This design was run with modified .lib files in place of the original ASAP7 PDK's. Gate delays, capacitances and power were changed (see the excerpt below), so these are not the results of the original ASAP7. The PDK's .lef, .gds and wire RC files are unchanged.

[config.mk]
export PLATFORM = asap7
export DESIGN_NAME = bt656_trs_decoder_flat
export DESIGN_NICKNAME = d
export VERILOG_FILES = /design/src/rtl/bt656_trs_decoder_if.sv /design/src/rtl/bt656_trs_decoder.sv /design/src/flat_wrapper.sv
export SDC_FILE = /design/constraint.sdc
export NUM_CORES = 1
export LEC_CHECK = 0
export BC_NLDM_LIB_FILES = /design/modified/asap7sc7p5t_AO_RVT_FF_nldm_211120.lib /design/modified/asap7sc7p5t_INVBUF_RVT_FF_nldm_220122.lib /design/modified/asap7sc7p5t_OA_RVT_FF_nldm_211120.lib /design/modified/asap7sc7p5t_SIMPLE_RVT_FF_nldm_211120.lib /design/modified/asap7sc7p5t_SEQ_RVT_FF_nldm_220123.lib
export BUFFER_PORTS_ARGS = -buffer_cell BUFx4_ASAP7_75t_R
export CORE_MARGIN = 1.5
export CORE_UTILIZATION = 58
export CORNER = BC
export DETAILED_ROUTE_END_ITERATION = 10
export GPL_TIMING_DRIVEN = 0
export PLACE_DENSITY = 0.83
export SYNTH_ARGS = -nofsm -noshare
export SYNTH_HDL_FRONTEND = slang
export SYNTH_SLANG_ARGS = --single-unit
[constraint.sdc]
# times in ps, capacitances in fF
create_clock -name PCLK_i -period 280 [get_ports PCLK_i]
set_input_delay 56 -clock PCLK_i [delete_from_list [all_inputs] [get_ports PCLK_i]]
set_output_delay 56 -clock PCLK_i [all_outputs]
set_load 5 [all_outputs]
[src/rtl/bt656_trs_decoder_if.sv]
// ---------------------------------------------------------------------------
// bt656_trs_decoder_if
// Pixel-bus bundle between the ADV7280A capture registers, the TRS decoder
// and the video frontend / control CPU.
//
// Flow control: none. One byte enters on P_DATA_i every PCLK_i cycle and one
// byte leaves on P_DATA_o every cycle, two cycles later. There is no valid,
// no ready and no stall; every status output is a plain level or a
// single-cycle pulse.
//
// master : pixel source / downstream consumer side (drives P_DATA_i).
// slave  : the decoder (drives everything else).
// fsm_state_o exposes the preamble FSM state for observation.
// ---------------------------------------------------------------------------
interface bt656_trs_decoder_if;
    logic [7:0]  P_DATA_i;
    logic [7:0]  P_DATA_o;
    logic        HS_o;
    logic        VS_o;
    logic        FID_o;
    logic        trs_err_o;
    logic        trs_corr_o;
    logic [15:0] err_cnt_o;
    logic [11:0] line_len_o;
    logic        sync_lock_o;
    logic [1:0]  fsm_state_o;

    modport master (
        output P_DATA_i,
        input  P_DATA_o, HS_o, VS_o, FID_o, trs_err_o, trs_corr_o,
        input  err_cnt_o, line_len_o, sync_lock_o, fsm_state_o
    );

    modport slave (
        input  P_DATA_i,
        output P_DATA_o, HS_o, VS_o, FID_o, trs_err_o, trs_corr_o,
        output err_cnt_o, line_len_o, sync_lock_o, fsm_state_o
    );
endinterface

[src/rtl/bt656_trs_decoder.sv]
// ---------------------------------------------------------------------------
// bt656_trs_decoder
// Finds BT.656 timing reference sequences (FF 00 00 XY) in the 8-bit pixel
// stream, checks the XY protection bits, regenerates HS/VS/FID and delays
// the data by two cycles so XY sits on P_DATA_o one cycle before HS rises.
// Also measures line length, tracks line-timing lock and counts bad XYs.
//
// Optional feature macro: TRS_ECC_EN
//   defined   -> XY codes one bit away from a valid code are corrected.
//   undefined -> only exact codes are accepted; trs_corr_o stays 0.
//
// Pipeline (XY sampled at cycle n):
//   n+1 : decode registered (stage 1)
//   n+2 : XY (possibly corrected) on P_DATA_o (stage 2)
//   n+3 : HS/VS/FID/trs_err/trs_corr/line_len (stage 3)
//   n+4 : sync_lock/err_cnt (stage 4)
// ---------------------------------------------------------------------------
module bt656_trs_decoder #(
    parameter int LOCK_LINES = 4
) (
    input  logic               PCLK_i,
    input  logic               reset_n,
    bt656_trs_decoder_if.slave bus
);

    localparam logic [3:0]  LOCK_N   = 4'(LOCK_LINES);
    localparam logic [11:0] LINE_MAX = 12'hFFF;

    typedef enum logic [1:0] {
        IDLE = 2'd0,
        S_FF = 2'd1,
        S_Z1 = 2'd2,
        S_Z2 = 2'd3
    } trs_state_t;

    trs_state_t state;

    // Valid XY for a given F/V/H: bit7 set, then F V H, then P3..P0.
    function automatic logic [7:0] trs_code(input logic f, input logic v, input logic h);
        return {1'b1, f, v, h, v ^ h, f ^ h, f ^ v, f ^ v ^ h};
    endfunction

`ifdef TRS_ECC_EN
    function automatic logic [3:0] popcount8(input logic [7:0] x);
        logic [3:0] n;
        n = 4'd0;
        for (int i = 0; i < 8; i++) begin
            n = n + {3'b000, x[i]};
        end
        return n;
    endfunction

    logic [7:0] cand;
    logic [3:0] dist;
    logic [2:0] fvh;
`endif

    // Combinational classification of the current byte as an XY code.
    logic [7:0] xy_code;
    logic       xy_ok;
    logic       xy_fix;

    // Stage 1 registers.
    logic [7:0] s1_data;
    logic [7:0] s1_code;
    logic       s1_xy;
    logic       s1_ok;
    logic       s1_fix;

    // Stage 2 event flags.
    logic       s2_acc;
    logic       s2_rej;
    logic       s2_fix;
    logic       s2_f;
    logic       s2_v;
    logic       s2_h;

    // Stage 3 bookkeeping.
    logic [11:0] line_cnt;
    logic        hs_pending;
    logic        eav3;
    logic        match3;

    // Stage 4 lock tracking.
    logic [3:0] match_cnt;
    logic [3:0] match_inc;

    assign bus.fsm_state_o = state;
    assign match_inc       = (match_cnt == 4'hF) ? 4'hF : match_cnt + 4'd1;

    // Classify the incoming byte as an acceptable XY and pick its (corrected) code.
    always_comb begin
        xy_code = bus.P_DATA_i;
        xy_ok   = 1'b0;
        xy_fix  = 1'b0;
`ifdef TRS_ECC_EN
        cand = 8'h00;
        dist = 4'd0;
        fvh  = 3'd0;
        // Valid codes are 4 apart, so at most one candidate can be within 1 bit.
        for (int i = 0; i < 8; i++) begin
            fvh  = 3'(i);
            cand = trs_code(fvh[2], fvh[1], fvh[0]);
            dist = popcount8(bus.P_DATA_i ^ cand);
            if (dist == 4'd0) begin
                xy_ok   = 1'b1;
                xy_code = cand;
            end else if (dist == 4'd1) begin
                xy_ok   = 1'b1;
                xy_fix  = 1'b1;
                xy_code = cand;
            end
        end
`else
        xy_ok = (bus.P_DATA_i == trs_code(bus.P_DATA_i[6], bus.P_DATA_i[5], bus.P_DATA_i[4]));
`endif
    end

    // Preamble FSM: one transition per byte, S_Z2 marks the XY byte.
    always_ff @(posedge PCLK_i or negedge reset_n) begin
        if (!reset_n) begin
            state <= IDLE;
        end else begin
            case (state)
                IDLE: state <= (bus.P_DATA_i == 8'hFF) ? S_FF : IDLE;
                S_FF: begin
                    if (bus.P_DATA_i == 8'h00)      state <= S_Z1;
                    else if (bus.P_DATA_i == 8'hFF) state <= S_FF;
                    else                            state <= IDLE;
                end
                S_Z1: begin
                    if (bus.P_DATA_i == 8'h00)      state <= S_Z2;
                    else if (bus.P_DATA_i == 8'hFF) state <= S_FF;
                    else                            state <= IDLE;
                end
                S_Z2: state <= (bus.P_DATA_i == 8'hFF) ? S_FF : IDLE;
                default: state <= IDLE;
            endcase
        end
    end

    // Stage 1: capture the byte and its XY decode.
    always_ff @(posedge PCLK_i or negedge reset_n) begin
        if (!reset_n) begin
            s1_data <= 8'h00;
            s1_code <= 8'h00;
            s1_xy   <= 1'b0;
            s1_ok   <= 1'b0;
            s1_fix  <= 1'b0;
        end else begin
            s1_data <= bus.P_DATA_i;
            s1_code <= xy_code;
            s1_xy   <= (state == S_Z2);
            s1_ok   <= xy_ok;
            s1_fix  <= xy_fix;
        end
    end

    // Stage 2: data output (corrected XY substituted) and TRS event flags.
    always_ff @(posedge PCLK_i or negedge reset_n) begin
        if (!reset_n) begin
            bus.P_DATA_o <= 8'h00;
            s2_acc       <= 1'b0;
            s2_rej       <= 1'b0;
            s2_fix       <= 1'b0;
            s2_f         <= 1'b0;
            s2_v         <= 1'b0;
            s2_h         <= 1'b0;
        end else begin
            bus.P_DATA_o <= (s1_xy && s1_ok && s1_fix) ? s1_code : s1_data;
            s2_acc       <= s1_xy && s1_ok;
            s2_rej       <= s1_xy && !s1_ok;
            s2_fix       <= s1_xy && s1_ok && s1_fix;
            s2_f         <= s1_code[6];
            s2_v         <= s1_code[5];
            s2_h         <= s1_code[4];
        end
    end

    // Stage 3: timing outputs, line counter and per-EAV length comparison.
    always_ff @(posedge PCLK_i or negedge reset_n) begin
        if (!reset_n) begin
            bus.HS_o       <= 1'b0;
            bus.VS_o       <= 1'b0;
            bus.FID_o      <= 1'b0;
            bus.trs_err_o  <= 1'b0;
            bus.trs_corr_o <= 1'b0;
            bus.line_len_o <= 12'd0;
            line_cnt       <= 12'd0;
            hs_pending     <= 1'b0;
            eav3           <= 1'b0;
            match3         <= 1'b0;
        end else begin
            bus.trs_err_o  <= s2_rej;
            bus.trs_corr_o <= s2_fix;
            hs_pending     <= 1'b0;
            eav3           <= 1'b0;
            match3         <= 1'b0;
            if (s2_acc && s2_h) begin
                // EAV with HS already high means SAV was lost: force a
                // one-cycle low so the frontend still gets a rising edge.
                if (bus.HS_o) begin
                    bus.HS_o   <= 1'b0;
                    hs_pending <= 1'b1;
                end else begin
                    bus.HS_o <= 1'b1;
                end
                bus.VS_o       <= s2_v;
                bus.FID_o      <= s2_f;
                bus.line_len_o <= line_cnt;
                line_cnt       <= 12'd1;
                eav3           <= 1'b1;
                match3         <= (line_cnt == bus.line_len_o);
            end else begin
                if (s2_acc) begin
                    bus.HS_o <= 1'b0;
                end else if (hs_pending) begin
                    bus.HS_o <= 1'b1;
                end
                line_cnt <= (line_cnt == LINE_MAX) ? LINE_MAX : line_cnt + 12'd1;
            end
        end
    end

    // Stage 4: error counter and lock state.
    always_ff @(posedge PCLK_i or negedge reset_n) begin
        if (!reset_n) begin
            bus.err_cnt_o   <= 16'd0;
            bus.sync_lock_o <= 1'b0;
            match_cnt       <= 4'd0;
        end else begin
            if (bus.trs_err_o && (bus.err_cnt_o != 16'hFFFF)) begin
                bus.err_cnt_o <= bus.err_cnt_o + 16'd1;
            end
            if (line_cnt == LINE_MAX) begin
                // No EAV for a full counter span: the source is gone.
                match_cnt       <= 4'd0;
                bus.sync_lock_o <= 1'b0;
            end else if (eav3) begin
                if (match3) begin
                    match_cnt       <= match_inc;
                    bus.sync_lock_o <= (match_inc >= LOCK_N);
                end else begin
                    match_cnt       <= 4'd0;
                    bus.sync_lock_o <= 1'b0;
                end
            end
        end
    end

endmodule

[src/flat_wrapper.sv]
// flat-port wrapper written by rule: the top's interface ports become plain ports
module bt656_trs_decoder_flat 
#(
    parameter int LOCK_LINES = 4
)
  (PCLK_i, reset_n, bus_P_DATA_i, bus_P_DATA_o, bus_HS_o, bus_VS_o, bus_FID_o, bus_trs_err_o, bus_trs_corr_o, bus_err_cnt_o, bus_line_len_o, bus_sync_lock_o, bus_fsm_state_o);
  bt656_trs_decoder_if bus_i ();
  input  logic PCLK_i;
  input  logic reset_n;
  input wire logic [$bits(bus_i.P_DATA_i)-1:0] bus_P_DATA_i;
  output wire logic [$bits(bus_i.P_DATA_o)-1:0] bus_P_DATA_o;
  output wire logic [$bits(bus_i.HS_o)-1:0] bus_HS_o;
  output wire logic [$bits(bus_i.VS_o)-1:0] bus_VS_o;
  output wire logic [$bits(bus_i.FID_o)-1:0] bus_FID_o;
  output wire logic [$bits(bus_i.trs_err_o)-1:0] bus_trs_err_o;
  output wire logic [$bits(bus_i.trs_corr_o)-1:0] bus_trs_corr_o;
  output wire logic [$bits(bus_i.err_cnt_o)-1:0] bus_err_cnt_o;
  output wire logic [$bits(bus_i.line_len_o)-1:0] bus_line_len_o;
  output wire logic [$bits(bus_i.sync_lock_o)-1:0] bus_sync_lock_o;
  output wire logic [$bits(bus_i.fsm_state_o)-1:0] bus_fsm_state_o;
  assign bus_i.P_DATA_i = bus_P_DATA_i;
  assign bus_P_DATA_o = bus_i.P_DATA_o;
  assign bus_HS_o = bus_i.HS_o;
  assign bus_VS_o = bus_i.VS_o;
  assign bus_FID_o = bus_i.FID_o;
  assign bus_trs_err_o = bus_i.trs_err_o;
  assign bus_trs_corr_o = bus_i.trs_corr_o;
  assign bus_err_cnt_o = bus_i.err_cnt_o;
  assign bus_line_len_o = bus_i.line_len_o;
  assign bus_sync_lock_o = bus_i.sync_lock_o;
  assign bus_fsm_state_o = bus_i.fsm_state_o;
  bt656_trs_decoder #(.LOCK_LINES(LOCK_LINES)) u_core (.PCLK_i(PCLK_i), .reset_n(reset_n), .bus(bus_i));
endmodule
[asap7_excerpts/config.mk]
# From asap7/config.mk (excerpt)
# The design's config.mk overrides what is set with ?=.
export DONT_USE_CELLS          = *x1p*_ASAP7* *xp*_ASAP7*
export DONT_USE_CELLS          += SDF* ICG*
export IO_PLACER_H             ?= M4
export IO_PLACER_V             ?= M5
export PLACE_DENSITY ?= 0.60
export MIN_ROUTING_LAYER       ?= M2
export MIN_CLK_ROUTING_LAYER   ?= M4
export MAX_ROUTING_LAYER       ?= M7
[asap7_excerpts/tech.lef]
# From asap7/lef/asap7_tech_1x_201209.lef (excerpt)
LAYER M1
  TYPE ROUTING ;
  DIRECTION VERTICAL ;
  PITCH 0.036 ;
  WIDTH 0.018 ;
END M1
LAYER M2
  TYPE ROUTING ;
  DIRECTION HORIZONTAL ;
  WIDTH 0.018 ;
  PITCH 0.045 0.036 ;
END M2
LAYER M3
  TYPE ROUTING ;
  DIRECTION VERTICAL ;
  PITCH 0.036 ;
  WIDTH 0.018 ;
END M3
LAYER M4
  TYPE ROUTING ;
  DIRECTION HORIZONTAL ;
  PITCH 0.048 ;
  WIDTH 0.024 ;
END M4
LAYER M5
  TYPE ROUTING ;
  DIRECTION VERTICAL ;
  PITCH 0.048 ;
  WIDTH 0.024 ;
END M5
LAYER M6
  TYPE ROUTING ;
  DIRECTION HORIZONTAL ;
  PITCH 0.064 ;
  WIDTH 0.032 ;
END M6
LAYER M7
  TYPE ROUTING ;
  DIRECTION VERTICAL ;
  PITCH 0.064 ;
  WIDTH 0.032 ;
  TYPE ROUTING ;
  DIRECTION VERTICAL ;
END M7
# From asap7/lef/asap7sc7p5t_28_R_1x_220121a.lef (excerpt)
SITE asap7sc7p5t
  CLASS CORE ;
  SIZE 0.054 BY 0.270 ;
END asap7sc7p5t
[asap7_excerpts/setRC.tcl]
# From asap7/setRC.tcl (excerpt)
# Resistance in kohm and capacitance in fF, per um of wire. Final timing uses extracted values instead.
set_layer_rc -layer M2 -resistance 4.62311E-02 -capacitance 1.84542E-01
set_layer_rc -layer M3 -resistance 3.63251E-02 -capacitance 1.53955E-01
set_layer_rc -layer M4 -resistance 2.03083E-02 -capacitance 1.89434E-01
set_layer_rc -layer M5 -resistance 1.93005E-02 -capacitance 1.71593E-01
set_layer_rc -layer M6 -resistance 1.18619E-02 -capacitance 1.76146E-01
set_layer_rc -layer M7 -resistance 1.25311E-02 -capacitance 1.47030E-01
set_wire_rc -signal -resistance 3.23151E-02 -capacitance 1.73323E-01
set_wire_rc -clock -resistance 5.13971E-02 -capacitance 1.44549E-01
[asap7_excerpts/modified/cells.lib]
/* modified .lib: these are not the original PDK's values */
/* An excerpt, not the whole library; the values are the modified ones that the flow read. It holds,
   for a selection of cell families, the type with the most total area after synthesis (run 1). Some
   cells of the worst setup path after layout (run 1) are included. Delay tables are given for some
   arcs of that path, cut to the rows and columns near its slews and loads. The other tables are
   samples, cut to their first index points. All files have the units and conditions of the first.
   Other cells, attributes and tables are omitted. */
/* /design/modified/asap7sc7p5t_AO_RVT_FF_nldm_211120.lib (modified) */
library (asap7sc7p5t_AO_RVT_FF_nldm_211120) {
  delay_model : table_lookup;
  capacitive_load_unit (1,ff);
  leakage_power_unit : "1pW";
  time_unit : "1ps";
  voltage_unit : "1V";
  input_threshold_pct_fall : 50;
  input_threshold_pct_rise : 50;
  nom_voltage : 0.77;
  output_threshold_pct_fall : 50;
  output_threshold_pct_rise : 50;
  slew_lower_threshold_pct_fall : 10;
  slew_lower_threshold_pct_rise : 10;
  slew_upper_threshold_pct_fall : 90;
  slew_upper_threshold_pct_rise : 90;
  lu_table_template (delay_template_7x7_x1) {
    variable_1 : input_net_transition;
    variable_2 : total_output_net_capacitance;
  }
  cell (AOI21x1_ASAP7_75t_R) {
    area : 0.11664;
    leakage_power () {
      value : 121.189;
    }
    pin (Y) {
      direction : output;
      function : "(!A1 * !B) + (!A2 * !B)";
      timing () {
        related_pin : "A1";
        timing_sense : negative_unate;
        timing_type : combinational;
        cell_rise (delay_template_7x7_x1) {
          index_1 ("5, 10, 20");
          index_2 ("0.36, 0.72");
          values ( \
            "8.95221, 10.5066", \
            "10.3625, 12.0905", \
            "12.2921, 14.2817" \
          );
        }
      }
    }
    pin (A1) {
      direction : input;
      capacitance : 1.38856;
    }
    pin (A2) {
      direction : input;
      capacitance : 1.22054;
    }
    pin (B) {
      direction : input;
      capacitance : 1.39061;
    }
  }
}
/* /design/modified/asap7sc7p5t_INVBUF_RVT_FF_nldm_220122.lib (modified) */
library (asap7sc7p5t_INVBUF_RVT_FF_nldm_211120) {
  lu_table_template (delay_template_7x7_x1) {
    variable_1 : input_net_transition;
    variable_2 : total_output_net_capacitance;
  }
  power_lut_template (power_template_7x7_x1) {
    variable_1 : input_transition_time;
    variable_2 : total_output_net_capacitance;
  }
  cell (BUFx2_ASAP7_75t_R) {
    area : 0.0729;
    leakage_power () {
      value : 155.692;
    }
    pin (Y) {
      direction : output;
      function : "A";
      timing () {
        related_pin : "A";
        timing_sense : positive_unate;
        timing_type : combinational;
        cell_rise (delay_template_7x7_x1) {
          index_1 ("5, 10");
          index_2 ("1.44, 2.88");
          values ( \
            "13.4747, 15.9031", \
            "15.0938, 17.516" \
          );
        }
      }
    }
    pin (A) {
      direction : input;
      capacitance : 0.496256;
    }
  }
  cell (INVx1_ASAP7_75t_R) {
    area : 0.04374;
    leakage_power () {
      value : 71.1033;
    }
    pin (Y) {
      direction : output;
      function : "!A";
      timing () {
        related_pin : "A";
        timing_sense : negative_unate;
        timing_type : combinational;
        cell_rise (delay_template_7x7_x1) {
          index_1 ("5, 10");
          index_2 ("0.72, 1.44, 2.88");
          values ( \
            "5.66287, 7.81609, 12.0325", \
            "7.27438, 9.64965, 13.847" \
          );
        }
      }
      internal_power () {
        related_pin : "A";
        rise_power (power_template_7x7_x1) {
          index_1 ("5, 10, 20");
          index_2 ("0.72, 1.44");
          values ( \
            "0.140503, 0.144705", \
            "0.13528, 0.137809", \
            "0.137104, 0.138092" \
          );
        }
      }
    }
    pin (A) {
      direction : input;
      capacitance : 0.752088;
    }
  }
}
/* /design/modified/asap7sc7p5t_OA_RVT_FF_nldm_211120.lib (modified) */
library (asap7sc7p5t_OA_RVT_FF_nldm_211120) {
  lu_table_template (delay_template_7x7_x1) {
    variable_1 : input_net_transition;
    variable_2 : total_output_net_capacitance;
  }
  cell (OA211x2_ASAP7_75t_R) {
    area : 0.11664;
    pin (Y) {
      direction : output;
      function : "(A1 * B * C) + (A2 * B * C)";
      timing () {
        related_pin : "A2";
        timing_sense : positive_unate;
        timing_type : combinational;
        cell_fall (delay_template_7x7_x1) {
          index_1 ("10, 20");
          index_2 ("1.44, 2.88");
          values ( \
            "46.6439, 52.1603", \
            "52.7011, 58.2181" \
          );
        }
      }
    }
    pin (A1) {
      direction : input;
      capacitance : 0.541166;
    }
    pin (A2) {
      direction : input;
      capacitance : 0.570419;
    }
    pin (B) {
      direction : input;
      capacitance : 0.437017;
    }
    pin (C) {
      direction : input;
      capacitance : 0.447261;
    }
  }
  cell (OA21x2_ASAP7_75t_R) {
    area : 0.10206;
    leakage_power () {
      value : 175.222;
    }
    pin (Y) {
      direction : output;
      function : "(A1 * B) + (A2 * B)";
    }
    pin (A1) {
      direction : input;
      capacitance : 0.618357;
    }
    pin (A2) {
      direction : input;
      capacitance : 0.64849;
    }
    pin (B) {
      direction : input;
      capacitance : 0.636321;
    }
  }
}
/* /design/modified/asap7sc7p5t_SIMPLE_RVT_FF_nldm_211120.lib (modified) */
library (asap7sc7p5t_SIMPLE_RVT_FF_nldm_250407) {
  lu_table_template (delay_template_7x7) {
    variable_1 : input_net_transition;
    variable_2 : total_output_net_capacitance;
  }
  power_lut_template (power_template_7x7) {
    variable_1 : input_transition_time;
    variable_2 : total_output_net_capacitance;
  }
  cell (AND4x1_ASAP7_75t_R) {
    area : 0.10206;
    cell_leakage_power : 140.561;
    leakage_power () {
      value : 140.561;
    }
    pin (Y) {
      direction : output;
      function : "(A * B * C * D)";
      timing () {
        related_pin : "A";
        timing_sense : positive_unate;
        timing_type : combinational;
        cell_rise (delay_template_7x7) {
          index_1 ("5, 10");
          index_2 ("0.72, 1.44");
          values ( \
            "23.2218, 26.7419", \
            "24.6341, 28.1526" \
          );
        }
      }
    }
    pin (A) {
      direction : input;
      capacitance : 0.526072;
    }
    pin (B) {
      direction : input;
      capacitance : 0.491087;
    }
    pin (C) {
      direction : input;
      capacitance : 0.489689;
    }
    pin (D) {
      direction : input;
      capacitance : 0.504045;
    }
  }
  cell (NAND2x1_ASAP7_75t_R) {
    area : 0.08748;
    cell_leakage_power : 142.394;
    leakage_power () {
      value : 142.394;
    }
    pin (Y) {
      direction : output;
      function : "(!A) + (!B)";
      timing () {
        related_pin : "A";
        timing_sense : negative_unate;
        timing_type : combinational;
        cell_rise (delay_template_7x7) {
          index_1 ("5, 10");
          index_2 ("0.72, 1.44, 2.88");
          values ( \
            "12.0977, 15.2212, 21.2929", \
            "14.6546, 17.7968, 23.9098" \
          );
        }
      }
    }
    pin (A) {
      direction : input;
      capacitance : 0.841604;
    }
    pin (B) {
      direction : input;
      capacitance : 0.842829;
    }
  }
  cell (NOR2x1_ASAP7_75t_R) {
    area : 0.08748;
    cell_leakage_power : 76.6077;
    leakage_power () {
      value : 76.6077;
    }
    pin (Y) {
      direction : output;
      function : "(!A * !B)";
      timing () {
        related_pin : "A";
        timing_sense : negative_unate;
        timing_type : combinational;
        cell_rise (delay_template_7x7) {
          index_1 ("5, 10, 20");
          index_2 ("0.72, 1.44, 2.88");
          values ( \
            "9.95342, 12.7246, 18.1447", \
            "11.7413, 14.6009, 20.0481", \
            "14.0446, 17.4541, 23.5068" \
          );
        }
      }
    }
    pin (A) {
      direction : input;
      capacitance : 1.15481;
    }
    pin (B) {
      direction : input;
      capacitance : 1.17044;
    }
  }
  cell (OR3x1_ASAP7_75t_R) {
    area : 0.08748;
    pin (Y) {
      direction : output;
      function : "(A) + (B) + (C)";
      timing () {
        related_pin : "B";
        timing_sense : positive_unate;
        timing_type : combinational;
        cell_fall (delay_template_7x7) {
          index_1 ("20, 40");
          index_2 ("0.72, 1.44");
          values ( \
            "27.4193, 30.5372", \
            "31.7048, 34.9253" \
          );
        }
      }
    }
    pin (A) {
      direction : input;
      capacitance : 0.660232;
    }
    pin (B) {
      direction : input;
      capacitance : 0.619319;
    }
    pin (C) {
      direction : input;
      capacitance : 0.652731;
    }
  }
  cell (OR4x1_ASAP7_75t_R) {
    area : 0.10206;
    cell_leakage_power : 99.7035;
    leakage_power () {
      value : 99.7035;
    }
    pin (Y) {
      direction : output;
      function : "(A) + (B) + (C) + (D)";
    }
    pin (A) {
      direction : input;
      capacitance : 0.663499;
    }
    pin (B) {
      direction : input;
      capacitance : 0.619781;
    }
    pin (C) {
      direction : input;
      capacitance : 0.618457;
    }
    pin (D) {
      direction : input;
      capacitance : 0.636747;
    }
  }
  cell (OR4x2_ASAP7_75t_R) {
    area : 0.11664;
    pin (Y) {
      direction : output;
      function : "(A) + (B) + (C) + (D)";
      timing () {
        related_pin : "A";
        timing_sense : positive_unate;
        timing_type : combinational;
        cell_fall (delay_template_7x7) {
          index_1 ("40, 80, 160");
          index_2 ("1.44, 2.88, 5.76");
          values ( \
            "45.3609, 49.3558, 55.7113", \
            "56.1174, 60.1949, 66.6549", \
            "72.3628, 76.5567, 83.1586" \
          );
        }
      }
    }
    pin (A) {
      direction : input;
      capacitance : 0.663523;
    }
    pin (B) {
      direction : input;
      capacitance : 0.62011;
    }
    pin (C) {
      direction : input;
      capacitance : 0.6178;
    }
    pin (D) {
      direction : input;
      capacitance : 0.636012;
    }
  }
  cell (OR5x1_ASAP7_75t_R) {
    area : 0.11664;
    pin (Y) {
      direction : output;
      function : "(A) + (B) + (C) + (D) + (E)";
      timing () {
        related_pin : "E";
        timing_sense : positive_unate;
        timing_type : combinational;
        cell_fall (delay_template_7x7) {
          index_1 ("10, 20, 40, 80");
          index_2 ("2.88, 5.76");
          values ( \
            "49.6218, 59.9851", \
            "51.3904, 61.7382", \
            "54.3157, 64.7021", \
            "58.2986, 68.8328" \
          );
        }
      }
    }
    pin (A) {
      direction : input;
      capacitance : 0.573013;
    }
    pin (B) {
      direction : input;
      capacitance : 0.527703;
    }
    pin (C) {
      direction : input;
      capacitance : 0.525679;
    }
    pin (D) {
      direction : input;
      capacitance : 0.526089;
    }
    pin (E) {
      direction : input;
      capacitance : 0.567265;
    }
  }
  cell (TIEHIx1_ASAP7_75t_R) {
    area : 0.04374;
    cell_leakage_power : 1.40105;
    leakage_power () {
      value : 1.40105;
    }
    pin (H) {
      direction : output;
      function : "1";
    }
  }
  cell (XNOR2x2_ASAP7_75t_R) {
    area : 0.16038;
    cell_leakage_power : 319.536;
    leakage_power () {
      value : 319.536;
    }
    pin (Y) {
      direction : output;
      function : "(A * B) + (!A * !B)";
      timing () {
        related_pin : "A";
        timing_sense : non_unate;
        timing_type : combinational;
        cell_rise (delay_template_7x7) {
          index_1 ("5, 10");
          index_2 ("1.44, 2.88, 5.76");
          values ( \
            "24.4677, 27.1432, 31.9467", \
            "25.831, 28.5129, 33.3116" \
          );
        }
      }
      internal_power () {
        related_pin : "B";
        rise_power (power_template_7x7) {
          index_1 ("5, 10, 20");
          index_2 ("1.44, 2.88, 5.76");
          values ( \
            "1.07626, 1.09324, 1.10766", \
            "1.06598, 1.08195, 1.09724", \
            "1.05974, 1.07603, 1.09147" \
          );
        }
      }
    }
    pin (A) {
      direction : input;
      capacitance : 0.865792;
    }
    pin (B) {
      direction : input;
      capacitance : 0.811472;
    }
  }
}
/* /design/modified/asap7sc7p5t_SEQ_RVT_FF_nldm_220123.lib (modified) */
library (asap7sc7p5t_SEQ_RVT_FF_nldm_220123) {
  lu_table_template (delay_template_7x7) {
    variable_1 : input_net_transition;
    variable_2 : total_output_net_capacitance;
  }
  power_lut_template (passive_power_template_7x1) {
    variable_1 : input_transition_time;
  }
  cell (DFFASRHQNx1_ASAP7_75t_R) {
    area : 0.37908;
    leakage_power () {
      value : 339.394;
    }
    pin (QN) {
      direction : output;
      function : "IQN";
      timing () {
        related_pin : "CLK";
        timing_sense : non_unate;
        timing_type : rising_edge;
        cell_fall (delay_template_7x7) {
          index_1 ("10, 20, 40");
          index_2 ("2.88, 5.76, 11.52");
          values ( \
            "60.3681, 72.4061, 91.8251", \
            "63.8739, 75.9125, 95.3281", \
            "69.0459, 81.0943, 100.522" \
          );
        }
      }
    }
    pin (CLK) {
      direction : input;
      capacitance : 0.488057;
      internal_power () {
        when : "(!D * !RESETN * !SETN * !QN)";
        rise_power (passive_power_template_7x1) {
          index_1 ("5, 10");
          values ( \
            "0.344535, 0.33955" \
          );
        }
      }
    }
    pin (D) {
      direction : input;
      capacitance : 0.604726;
    }
    pin (RESETN) {
      direction : input;
      capacitance : 0.778822;
    }
    pin (SETN) {
      direction : input;
      capacitance : 1.12953;
    }
    ff (IQN,IQNN) {
      clear : "!SETN";
      clocked_on : "CLK";
      next_state : "!D";
      preset : "!RESETN";
    }
  }
}
The following results are with the modified .lib, not the original.
# == Yosys cells after proc, flatten, opt, wreduce, memory -nomap -nowiden ==
# Index checks and enable logic that the tools add are counted.
# op_classes
addsub,3
multipliers,0
n_div,0
n_lt_le_gt_ge,1
eq_ne,9
shifts,0
mux,21
bitwise,4
reduce_logical,10
# ops
op,count
12-bit two-way mux,2
16-bit by 1-bit adder with 16-bit output (second input constant),1
4-bit two-way mux,4
16-bit != test (second input constant),1
12-bit by 1-bit adder with 12-bit output (second input constant),1
12-bit == test,1
12-bit == test (second input constant),1
1-bit two-way mux,12
8-bit == test (second input constant),1
8-bit zero test,1
2-bit case mux with 3 select lines,1
5-bit == test,1
4-bit by 1-bit adder with 4-bit output (second input constant),1
2-bit == test (second input constant),2
4-bit == test (second input constant),1
4-bit by 3-bit greater-or-equal comparator with 1-bit output (second input constant),1
1-bit logical AND,4
2-bit two-way mux,2
1-bit bitwise XOR,4
3-bit nonzero test,1
2-bit by 1-bit == test with 1-bit output (second input constant),1
2-bit zero test,1
2-bit nonzero test,1
2-bit OR reduction,1
1-bit zero test,1
# totals
ff_bits,77
latch_bits,0
ramBits,0
rom_bits,0
inputBits,10
out_inout_bits,44
mem_count,0

# == Logic depth before layout (Yosys ltp) ==
# Gate-level depths: netlist (run 1).
# depth
depth_word,6
mapped_depth,5
mapped_depth_nobuf,4

# == Worst setup path after synthesis (run 1) ==
# Ideal clock, no wire load.
# synth_path
kind,register -> register
from,register u_core.line_cnt[2]
to,register u_core.line_cnt[9]
setup_time_ps,10.1
arrival_ps,246.2
t_required_ps,269.9
setup_slack_ps,23.7
path_stages_with_launch,5
path_buffers,0
synth_period_minus_slack_ps,256.3
path_cell_list,DFFASRHQNx1 OR4x2 OR5x1 OR3x1 OA211x2
# synth_via
elab_chain_len,3
# synth_lines
item,line,text
from (decl),bt656_trs_decoder.sv:79,logic [11:0] line_cnt;
from (signal assigned),bt656_trs_decoder.sv:220,line_cnt <= (line_cnt == LINE_MAX) ? LINE_MAX : line_cnt + 12'd1;
12-bit by 1-bit adder with 12-bit output / 12-bit == test (equally long branches),bt656_trs_decoder.sv:220,
12-bit two-way mux (*),bt656_trs_decoder.sv:220,
12-bit two-way mux (*),bt656_trs_decoder.sv:199,if (s2_acc && s2_h) begin
# Every way passes the cells marked *; elsewhere a longest branch is shown, timed or not.
# A chain may end at the register's enable or synchronous reset.

# == Worst setup path in the final report (run 1) ==
# layout_path
from,register u_core.line_cnt[3]
to,register u_core.line_cnt[9]
# Same word-level chain as after synthesis.

# == Cells and area after synthesis (run 1), for the excerpt's cell types ==
# synth_cells_by_type
lib_cell,count,area_um2
DFFASRHQNx1,74,28.052
XNOR2x2,24,3.849
INVx1,66,2.887
OA21x2,25,2.552
NAND2x1,20,1.750
AND4x1,15,1.531
NOR2x1,14,1.225
BUFx2,16,1.166
OR4x1,8,0.816
OR3x1,9,0.787
OA211x2,6,0.700
OR5x1,6,0.700
AOI21x1,4,0.467
OR4x2,2,0.233
TIEHIx1,1,0.044
other types (14),45,5.088
total,335,51.846

# == Cell delays on the worst setup path of the routed design (run 1) ==
# With extracted wires. A load is pins plus wire; the timer also models wire resistance, so a delay can differ from the table's value at that load.
# layout_path_start
kind,register -> register
launch_clk_at_ps,47.5
# layout_path_arcs
lib_cell,pins,edges,wire_delay_in_ps,input_transition_ps,output_load_fF,arc_delay_ps
DFFASRHQNx1,CLK to QN,rise to fall,0.0,30.6,4.26,71.9
OR4x2,A to Y,fall to fall,0.5,44.4,4.68,54.2
OR5x1,E to Y,fall to fall,0.7,27.0,4.44,57.6
OR3x1,B to Y,fall to fall,0.6,39.7,1.24,33.9
OA211x2,A2 to Y,fall to fall,0.1,14.4,0.67,46.4
# layout_path_end
arrival_ps,313.4
t_required_ps,319.8
setup_slack_ps,6.5

The following results are with the modified .lib, not the original.
==> results.md, run 1 <==
- The detailed router's first-iteration violation count is 116.
- The M4 wire length is 86 um.
- The flop and latch count out of synthesis is 74.
- The number of remaining DRC errors is 0.
- The number of placed I/O pins is 54.
- The worst setup slack before clock tree synthesis is 9.30 ps.
- The worst setup path is captured at a flip-flop.
- Setup repair after global routing left no endpoint under its margin.
- The setup-violating endpoint count in the final report is 0.
- The worst setup path is launched from a flip-flop.
- The clock latency reported for the late side of the worst-skew pair is 48 ps.
- After clock tree synthesis, the clock-pin slew on the worst setup and hold paths is 31 ps.
- In the final routing, the length of wire on M2 measures 310 um.
- In this run the core area contains 34 standard-cell rows.
- The finished cells cover 64.7 um2.
- The endpoint identified for the worst register-to-register timing path is u_core.line_cnt[9]$_DFF_PN0_.
- The count of synthesis-stage warnings from yosys is 1.
- Along the worst hold path, the cell count comes to 1.
- The first global-routing pass estimated 1450 um of wire.
- Dividing the detail-routed wire length by the instance count gives 1.55 um.
- The top layer reached by signal wires is M5.
- The worst clock skew on the final layout is 5.27 ps.
- The class of the most critical setup path is flip-flop to flip-flop.
- The wire length reported by the detailed router is 844 um.
- The number of global-route vias before repair is 3,173.
- The static leakage is 0.0621 uW.
- The number of cells on the critical path is 4.
- The tree built by TritonCTS fans out to 74 sinks.
- The routed layout has 3,335 vias.
- The post-route worst setup slack is 6.46 ps.
- The cell at the slowest stage of the critical path is DFFASRHQNx1.
- The effective utilization at floorplan is 0.601.
- The cell sitting at the root of the clock tree is a BUFx2.
- On the critical path the largest part of the delay comes from simple AND/OR/NAND/NOR gates.
- Summed over all nets, wire length on M3 after detailed routing comes to 424 um.
- The clock passes through at most 2 buffers.
- The required time of the critical path is 320 ps.
- The power density over the cells is 9040 nW/um2.
- In the synthesized netlist the dominant register cell turns out to be DFFASRHQNx1.
- The number of antenna-violating nets in the routed design is 0.
- Data on the critical path arrives at its endpoint at 313 ps.
- Before antenna repair, the detailed router went through 2 iterations.
- The horizontal extent of the die is 12.5 um.
- The congestion estimate from routability-driven global placement came to 0.546.
- The number of buffers created by CTS is 9.
- The H-tree level count is 3.
- For this run, the top clock speed supported by timing is 3.66 GHz.
- Entering global routing, the biggest net connects 75 pins.
- The number of library cell types mapped by synthesis is 29.
- The number of setup buffers added after CTS is 0.
- The worst path needs 274 ps of the cycle, external delays included.
- In the final layout, the share of cells above drive strength 1 is 0.346.
- For the pin with the worst max-slew slack, the measured transition is 152 ps.
- The number of standard cells after synthesis is 335.
- For the worst flop-to-flop path, the logic depth is 4.
- The total congestion overflow after global routing is 0.
- The number of nets at the end of the flow is 482.
- The terminating pin of the worst hold path is u_core.s1_data[4]$_DFF_PN0_.
- The worst register-to-register path begins at u_core.line_cnt[3]$_DFF_PN0_.
- The all-layer global routing usage is 0.0707.
- The fraction of registers with async set or reset after synthesis is 1.00.
- The headroom to the max-slew limit is 0.526.
- Across the run, the number of max-cap violations was 0.
- The number of antenna diodes is 0.
- The tightest hold path in the finished design has a slack of 5.81 ps.
- In this run the worst path has a maximum fanout of 5.
- TritonCTS built the clock tree.
- Of the available clock period, the critical path in the final layout requires 0.977.
- In this run the tool buffered the top-level ports with 52 buffer cells.
- The per-instance average area after synthesis is 0.155 um2.
- The signal on the critical path passes through OR4x2 -> OR5x1 -> OR3x1 -> OA211x2.
- The flow ran to the end, and the final reports show no timing, DRC or antenna violations.
- The post-synthesis cell area is 51.8 um2.
- The final hold violation count is 0.
- The sequential share of the synthesized area is 0.541.
- The floorplan step defined a die boundary enclosing 155 um2.
- The internal reg-to-reg setup slack is 6 ps.
- The estimated wirelength of the detail-placed design is 623 um.
- The number of vias per cell is 6.12.
- In this run, post-CTS hold repair placed 0 buffers.
- The worst hold path begins at bus_P_DATA_i[4].
- After routing, the total negative slack on setup checks comes to 0 ps.
- The die span in y is 12.5 um.
- Compared with the post-synthesis result, the final layout area differs by 24.8%.
- Post-CTS repair changed the size of 0 cells.
- The placeable core area is 86.3 um2.
- Together, buffers and inverters on the worst path number 0.
- The peak per-stage delay on the critical path is 72 ps.
- The max-slew violation count is 0.
- IR analysis of the VDD net gives a maximum drop of 0.00349 V.
- Counting the fill cells in the layout gives 431.
- The worst hold-check path type is primary input to flip-flop.
- The instance area at placement is 62.3 um2.
==> synthesized netlist by cell type (2+ instances only) <==
master	n	area [um2]
BUFx6f	2	0.292
OR2x2	5	0.437
INVx1	66	2.89
AOI21x1	4	0.467
OAI21x1	7	0.816
NOR2x1	14	1.22
OA211x2	6	0.700
XNOR2x2	24	3.85
AND4x1	15	1.53
OR4x1	8	0.816
OR3x4	3	0.394
AND2x2	6	0.525
OA21x2	25	2.55
BUFx2	16	1.17
NAND2x1	20	1.75
XOR2x2	6	0.962
OR4x2	2	0.233
DFFASRHQNx1	74	28.1
AND3x1	8	0.700
AO21x1	2	0.175
OR5x1	6	0.700
OR3x1	9	0.787
==> power by group <==
part	switching (uW)	total [uW]	internal, uW
sequential	1.97	254	252
combinational	29.9	41.9	12.0
clock	143	289	146
total	175	585	410
==> through the flow <==
stage | cells | utilization | power, uW
2_1_floorplan | 408 | - | 286
3_3_place_gp | 528 | 0.723 | 303
3_5_place_dp | 528 | 0.723 | 304
4_1_cts | 544 | 0.749 | 586
5_1_grt | 545 | 0.750 | 602
6_report | 545 | 0.750 | 585
==> worst max-delay path by stage <==
| stage | start | to | slack [ps] |
|---|---|---|---|
| after global placement | u_core.line_cnt[2]$_DFF_PN0_ | u_core.line_cnt[9]$_DFF_PN0_ | 12 |
| after detailed placement | u_core.line_cnt[2]$_DFF_PN0_ | u_core.line_cnt[9]$_DFF_PN0_ | 9 |
| after floorplan | u_core.line_cnt[2]$_DFF_PN0_ | u_core.line_cnt[9]$_DFF_PN0_ | 24 |
| after CTS | u_core.line_cnt[2]$_DFF_PN0_ | u_core.line_cnt[9]$_DFF_PN0_ | 2 |
| after global routing | u_core.line_cnt[3]$_DFF_PN0_ | u_core.line_cnt[9]$_DFF_PN0_ | 1 |
| final | u_core.line_cnt[3]$_DFF_PN0_ | u_core.line_cnt[9]$_DFF_PN0_ | 6 |
==> state kept, by name, summed over array words and instances (netlist names), 2 cells and up <==
| name | count |
|---|---|
| u_core.bus.err_cnt_o | 16 |
| u_core.bus.line_len_o | 12 |
| u_core.s1_data | 8 |
| u_core.bus.fsm_state_o | 2 |
| u_core.match_cnt | 4 |
| u_core.bus.P_DATA_o | 8 |
| u_core.line_cnt | 12 |
==> placed cells by master, fill, tap and decap left out, types with 3 or more instances in the layout <==
cell type and instances:
BUFx2 25, OR2x2 5, AND4x1 15, BUFx24 3, NOR2x1 14, INVx1 66
AOI21x1 4, OR3x4 3, OR3x1 9, OA211x2 6, XOR2x2 6, OA21x2 25
DFFASRHQNx1 74, OAI21x1 7, TIEHIx1 74, NAND2x1 20, AND3x1 8, BUFx4 52
OR5x1 6, OR4x1 8, AND2x2 6, XNOR2x2 24
==> cell families after synthesis <==
| kind of cell | Yosys count | share of synthesized area |
|---|---|---|
| other cells | 2 | 0.00169 |
| compound gates | 46 | 0.0970 |
| flops | 74 | 0.541 |
| simple gates | 99 | 0.184 |
| buf+inv | 84 | 0.0838 |
| xor+xnor | 30 | 0.0928 |
==> routing by layer <==
metal	track usage	vias up
M1	-	1269
M5	0.0186	0
M6	0	0
M7	0	-
M3	0.140	197
M4	0.0299	36
M2	0.159	1833
==> final cells by class <==
class,instances,area [um2],area share
clock buffer,13,2.08,0.0322
multi-input combinational,175,19.4,0.299
tie,75,3.28,0.0507
sequential,74,28.1,0.433
tap,68,1.98,0.0306
clock inverter,3,0.219,0.00338
inverter,66,2.89,0.0446
buffer,18,1.46,0.0225
timing repair buffer,53,5.39,0.0834
(Power assumes the default switching activity.)
==> inputs of run 2 (changes only) <==
Settings changed: ABC_AREA set to 1, CAP_MARGIN set to 10, CORE_UTILIZATION 58 to 59, CTS_BUF_LIST set to BUFx8_ASAP7_75t_R BUFx16f_ASAP7_75t_R.
The following results are with the modified .lib, not the original.
==> run 2 against run 1 <==
  * Via count rose by 4.7%
  * Maximum frequency is 3.5% higher
  * Wire length is 10% higher
  * Setup slack better by 9.3 ps
  * Highest routed layer unchanged
==> results.md, run 2 <==
- The weighted congestion at the end of routability-driven global placement is 0.526 (was 0.546).
- The worst hold-check path type is primary input to flip-flop (unchanged).
- Commonest cells after routing, fill and taps aside: INVx1, DFFASRHQNx1, TIEHIx1 (was DFFASRHQNx1, TIEHIx1, INVx1).
- The die span in y is 12.8 um (was 12.5 um).
- The most common cell after layout, fill and taps aside is INVx1.
- The share of total power in the clock network is 0.533 (was 0.494).
- The number of vias per cell is 5.89 (was 6.12).
- The number of optimization iterations in the first detailed-route pass is 3 (was 2).
- Top cells by area in the synthesized netlist: DFFASRHQNx1, XOR2x2, NAND2x1, INVx1, NOR2x1 (was DFFASRHQNx1, XNOR2x2, INVx1, OA21x2, NAND2x1).
- The number of antenna diodes was 0 (unchanged).
- The number of placed I/O pins is 54 (unchanged).
- The pin count of the biggest net entering global routing is 75 (unchanged).
- The flip-flop count of the largest register, all copies and words added was 16 (unchanged).
- The internal power of the cells is 458 uW (was 410 uW).
- The all-layer global routing usage was 0.0734 (was 0.0707).
- The share of layout cells above drive strength 1 is 0.275 (was 0.346).
- The cell at the root of the clock tree is BUFx8 (was BUFx2).
- The row count is 35 (was 34).
- The power dissipated by switching net loads is 181 uW (was 175 uW).
- The leading cell type by number of instances after synthesis is INVx1 (was DFFASRHQNx1).
- The final period utilization is 0.944 (was 0.977).
- The summed negative setup slack over all endpoints is 0 ps (unchanged).
- The placeable core area was 91.9 um2 (was 86.3 um2).
- The total via count after detailed routing is 3,491 (was 3,335).
- The sequential share of the synthesized area is 0.497 (was 0.541).
- The detailed-route wire length per cell came to 1.56 um (was 1.55 um).
- The setup-violating endpoint count in the final report came to 0 (unchanged).
- The H-tree level count is 3 (unchanged).
- The register with the highest flop count is u_core.bus.err_cnt_o (unchanged).
- The arrival time reported for the critical path endpoint is 287 ps (was 313 ps).
- The number of library cell types mapped by synthesis is 37 (was 29).
- The post-synthesis cell area is 56.4 um2 (was 51.8 um2).
- The smallest hold slack is 16.5 ps (was 5.81 ps).
- The number of global-route vias before repair is 3,406 (was 3,173).
- The detailed router's first-iteration violation count is 81 (was 116).
- The measured slew at the worst slew-check pin is 153 ps (was 152 ps).
- The switching share of power was 0.284 (was 0.299).
- The final hold violation count came to 0 (unchanged).
- The power density over the cells was 9100 nW/um2 (was 9040 nW/um2).
- Status: complete, no violations (unchanged).
- The count of synthesis-stage warnings from yosys is 1 (unchanged).
- The maximum count of clock buffers along a single path is 2 (unchanged).
- The M4 track utilization from global routing is 0.0261 (was 0.0299).
- The global-route M3 utilization was 0.150 (was 0.140).
- The minimum period implied by the final worst setup slack is 264 ps (was 274 ps).
- The global routing M2 resource utilization is 0.160 (was 0.159).
- The leading area contributor after synthesis is DFFASRHQNx1 (unchanged).
- The kind of start point of the critical path is a flip-flop (unchanged).
- The dominant register cell in the synthesized netlist is DFFASRHQNx1 (unchanged).
- The first-pass GRT wire length came to 1590 um (was 1450 um).
- The clock-pin slew on the worst setup and hold paths was 13 ps (was 31 ps).
- The class of the most critical setup path is flip-flop to flip-flop (unchanged).
- The headroom to the max-slew limit was 0.522 (was 0.526).
- The per-instance average area after synthesis is 0.149 um2 (was 0.155 um2).
- The number of buffers created by CTS is 9 (unchanged).
- The max-slew violation count is 0 (unchanged).
- The core occupancy in the finished layout is 0.765 (was 0.750).
- The capturing element type of the critical path was a flip-flop (unchanged).
- The clock tree from TritonCTS is done (unchanged).
- The post-route non-filler standard cell count is 593 (was 545).
- The number of port buffers is 52 (unchanged).
- The number of nets at the end of the flow came to 528 (was 482).
- The area of the die was 163 um2 (was 155 um2).
- Unrepaired setup endpoints after global routing: false (unchanged).
- The busiest layer in global routing is M2 (unchanged).
- The area added between synthesis and finish is 24.4% (was 24.8%).
- The flop and latch count out of synthesis is 74 (unchanged).
- The worst clock skew on the final layout is 2.71 ps (was 5.27 ps).
- The maximum resistive drop on vdd is 0.00329 V (was 0.00349 V).
- The required time of the critical path was 302 ps (was 320 ps).
- The clock latency reported for the late side of the worst-skew pair is 42 ps (was 48 ps).
- The number of standard cells after synthesis came to 379 (was 335).
- The portion of total power attributed to combinational logic is 0.066 (was 0.072).
- The number of clock sinks seen by CTS is 74 (unchanged).
- The wire length reported by the detailed router was 928 um (was 844 um).
- The fraction of registers with async set or reset after synthesis is 1.00 (unchanged).
- The static leakage came to 0.0679 uW (was 0.0621 uW).
- The number of violations of the max-capacitance limit is 0 (unchanged).
- The sequential share of power is 0.401 (was 0.434).
- The total congestion overflow after global routing is 0 (unchanged).
- The overall power was 639 uW (was 585 uW).
- The maximum clock frequency is 3.78 GHz (was 3.66 GHz).
- The number of remaining DRC errors is 0 (unchanged).
- The horizontal extent of the die is 12.8 um (was 12.5 um).
- The estimated wirelength of the detail-placed design came to 706 um (was 623 um).
- The post-placement cell count is 574 (was 528).
- The post-cts hold buffer count came to 0 (unchanged).
- The top fanout value on the critical path is 5 (unchanged).
- Largest registers: u_core.bus.err_cnt_o x16, u_core.bus.line_len_o x12, u_core.line_cnt x12 (unchanged).
- The number of antenna-violating nets in the routed design is 0 (unchanged).
- Most common library cells after synthesis: INVx1, DFFASRHQNx1, NAND2x1 (was DFFASRHQNx1, INVx1, OA21x2).
- The area share of the leading cell type in the synthesized netlist is 0.497 (was 0.541).
- The effective utilization at floorplan is 0.614 (was 0.601).
-- run 2: cell types whose count changed after synthesis, sizes merged, moves of 11 or more --
cell / delta
AO21: +16
AOI21: +12
INV: +16
NAND2: +31
NOR2: +21
OA21: -23
OR3: -11
XNOR2: -18
XOR2: +22
-- run 2: timing repair --
item	4_1_cts	5_1_grt
resized for setup	0	0
setup buffers	1	2
setup endpoints to repair	1	5
pin swaps	1	0
-- run 2: layout make-up --
type | instances | area, um2
repair buffers | 55 | 5.63
multi-input cells | 211 | 23.7
well taps | 70 | 2.04
flip-flops and latches | 74 | 28.1
tie cells | 75 | 3.28
fillers | 441 | 21.6
clock inverters | 3 | 0.219
plain buffers | 10 | 0.919
inverters | 82 | 3.66
clock buffers | 13 | 2.71
-- run 2: critical path, stage by stage, from the launching register on --
cell and delay (ps):
DFFASRHQNx1 68, NOR2x2 27, NAND2x2 33, NOR2x2 32
NAND2x2 32, BUFx6f 20, NAND3x1 14, OAI21x1 16
-- run 2: through the flow --
step	area, um2	setup WS (ps)
CTS	70.1	6.91
global route	70.2	3.15
floorplan	59.6	20.6
finish	70.2	15.7
detailed placement	67.0	-1.48
global placement	67.0	2.59
-- run 2: path summary, 6_finish.rpt --
path	startpoint	slack (ps)	to	cells after the start
max	u_core.line_cnt[0]$_DFF_PN0_	16	u_core.match_cnt[3]$_DFFE_PN0P_	7
min	bus_P_DATA_i[7]	16	u_core.s1_data[7]$_DFF_PN0_	1
max reg2reg	u_core.line_cnt[0]$_DFF_PN0_	16	u_core.match_cnt[3]$_DFFE_PN0P_	7
min reg2reg	u_core.s1_data[5]$_DFF_PN0_	39	u_core.bus.P_DATA_o[5]$_DFF_PN0_	1
max in group asynchronous	reset_n	212	u_core.bus.line_len_o[9]$_DFFE_PN0P_	1
min in group asynchronous	reset_n	26	u_core.bus.err_cnt_o[7]$_DFFE_PN0P_	1
-- run 2: power by group through the flow --
| stage | Sequential [uW] | Clock (uW) | Combinational, uW |
|---|---|---|---|
| global placement | 262 | 0 | 41.2 |
| floorplan | 262 | 0 | 24.7 |
| CTS | 256 | 343 | 42.0 |
| detailed placement | 262 | 0 | 41.9 |
| global route | 256 | 357 | 44.9 |
| finish | 256 | 341 | 42.2 |
-- run 2: layer usage --
metal / part of all wire / wire length (um)
M2: 0.37 / 343
M3: 0.50 / 467
M4: 0.097 / 90
M5: 0.029 / 27
M6: 0 / 0
M7: 0 / 0
-- run 2: logic make-up (layout without fill, tap and decap cells) --
| kind of cell | after synthesis | after routing | share of synthesized area |
|---|---|---|---|
| AOI/OAI and AO/OA | 50 | 50 | 0.0976 |
| xor gates and xnor gates | 34 | 34 | 0.0966 |
| buffers and inverters | 92 | 163 | 0.0811 |
| DFF | 74 | 74 | 0.497 |
| other | 2 | 75 | 0.00155 |
| and+or+nand+nor | 127 | 127 | 0.226 |
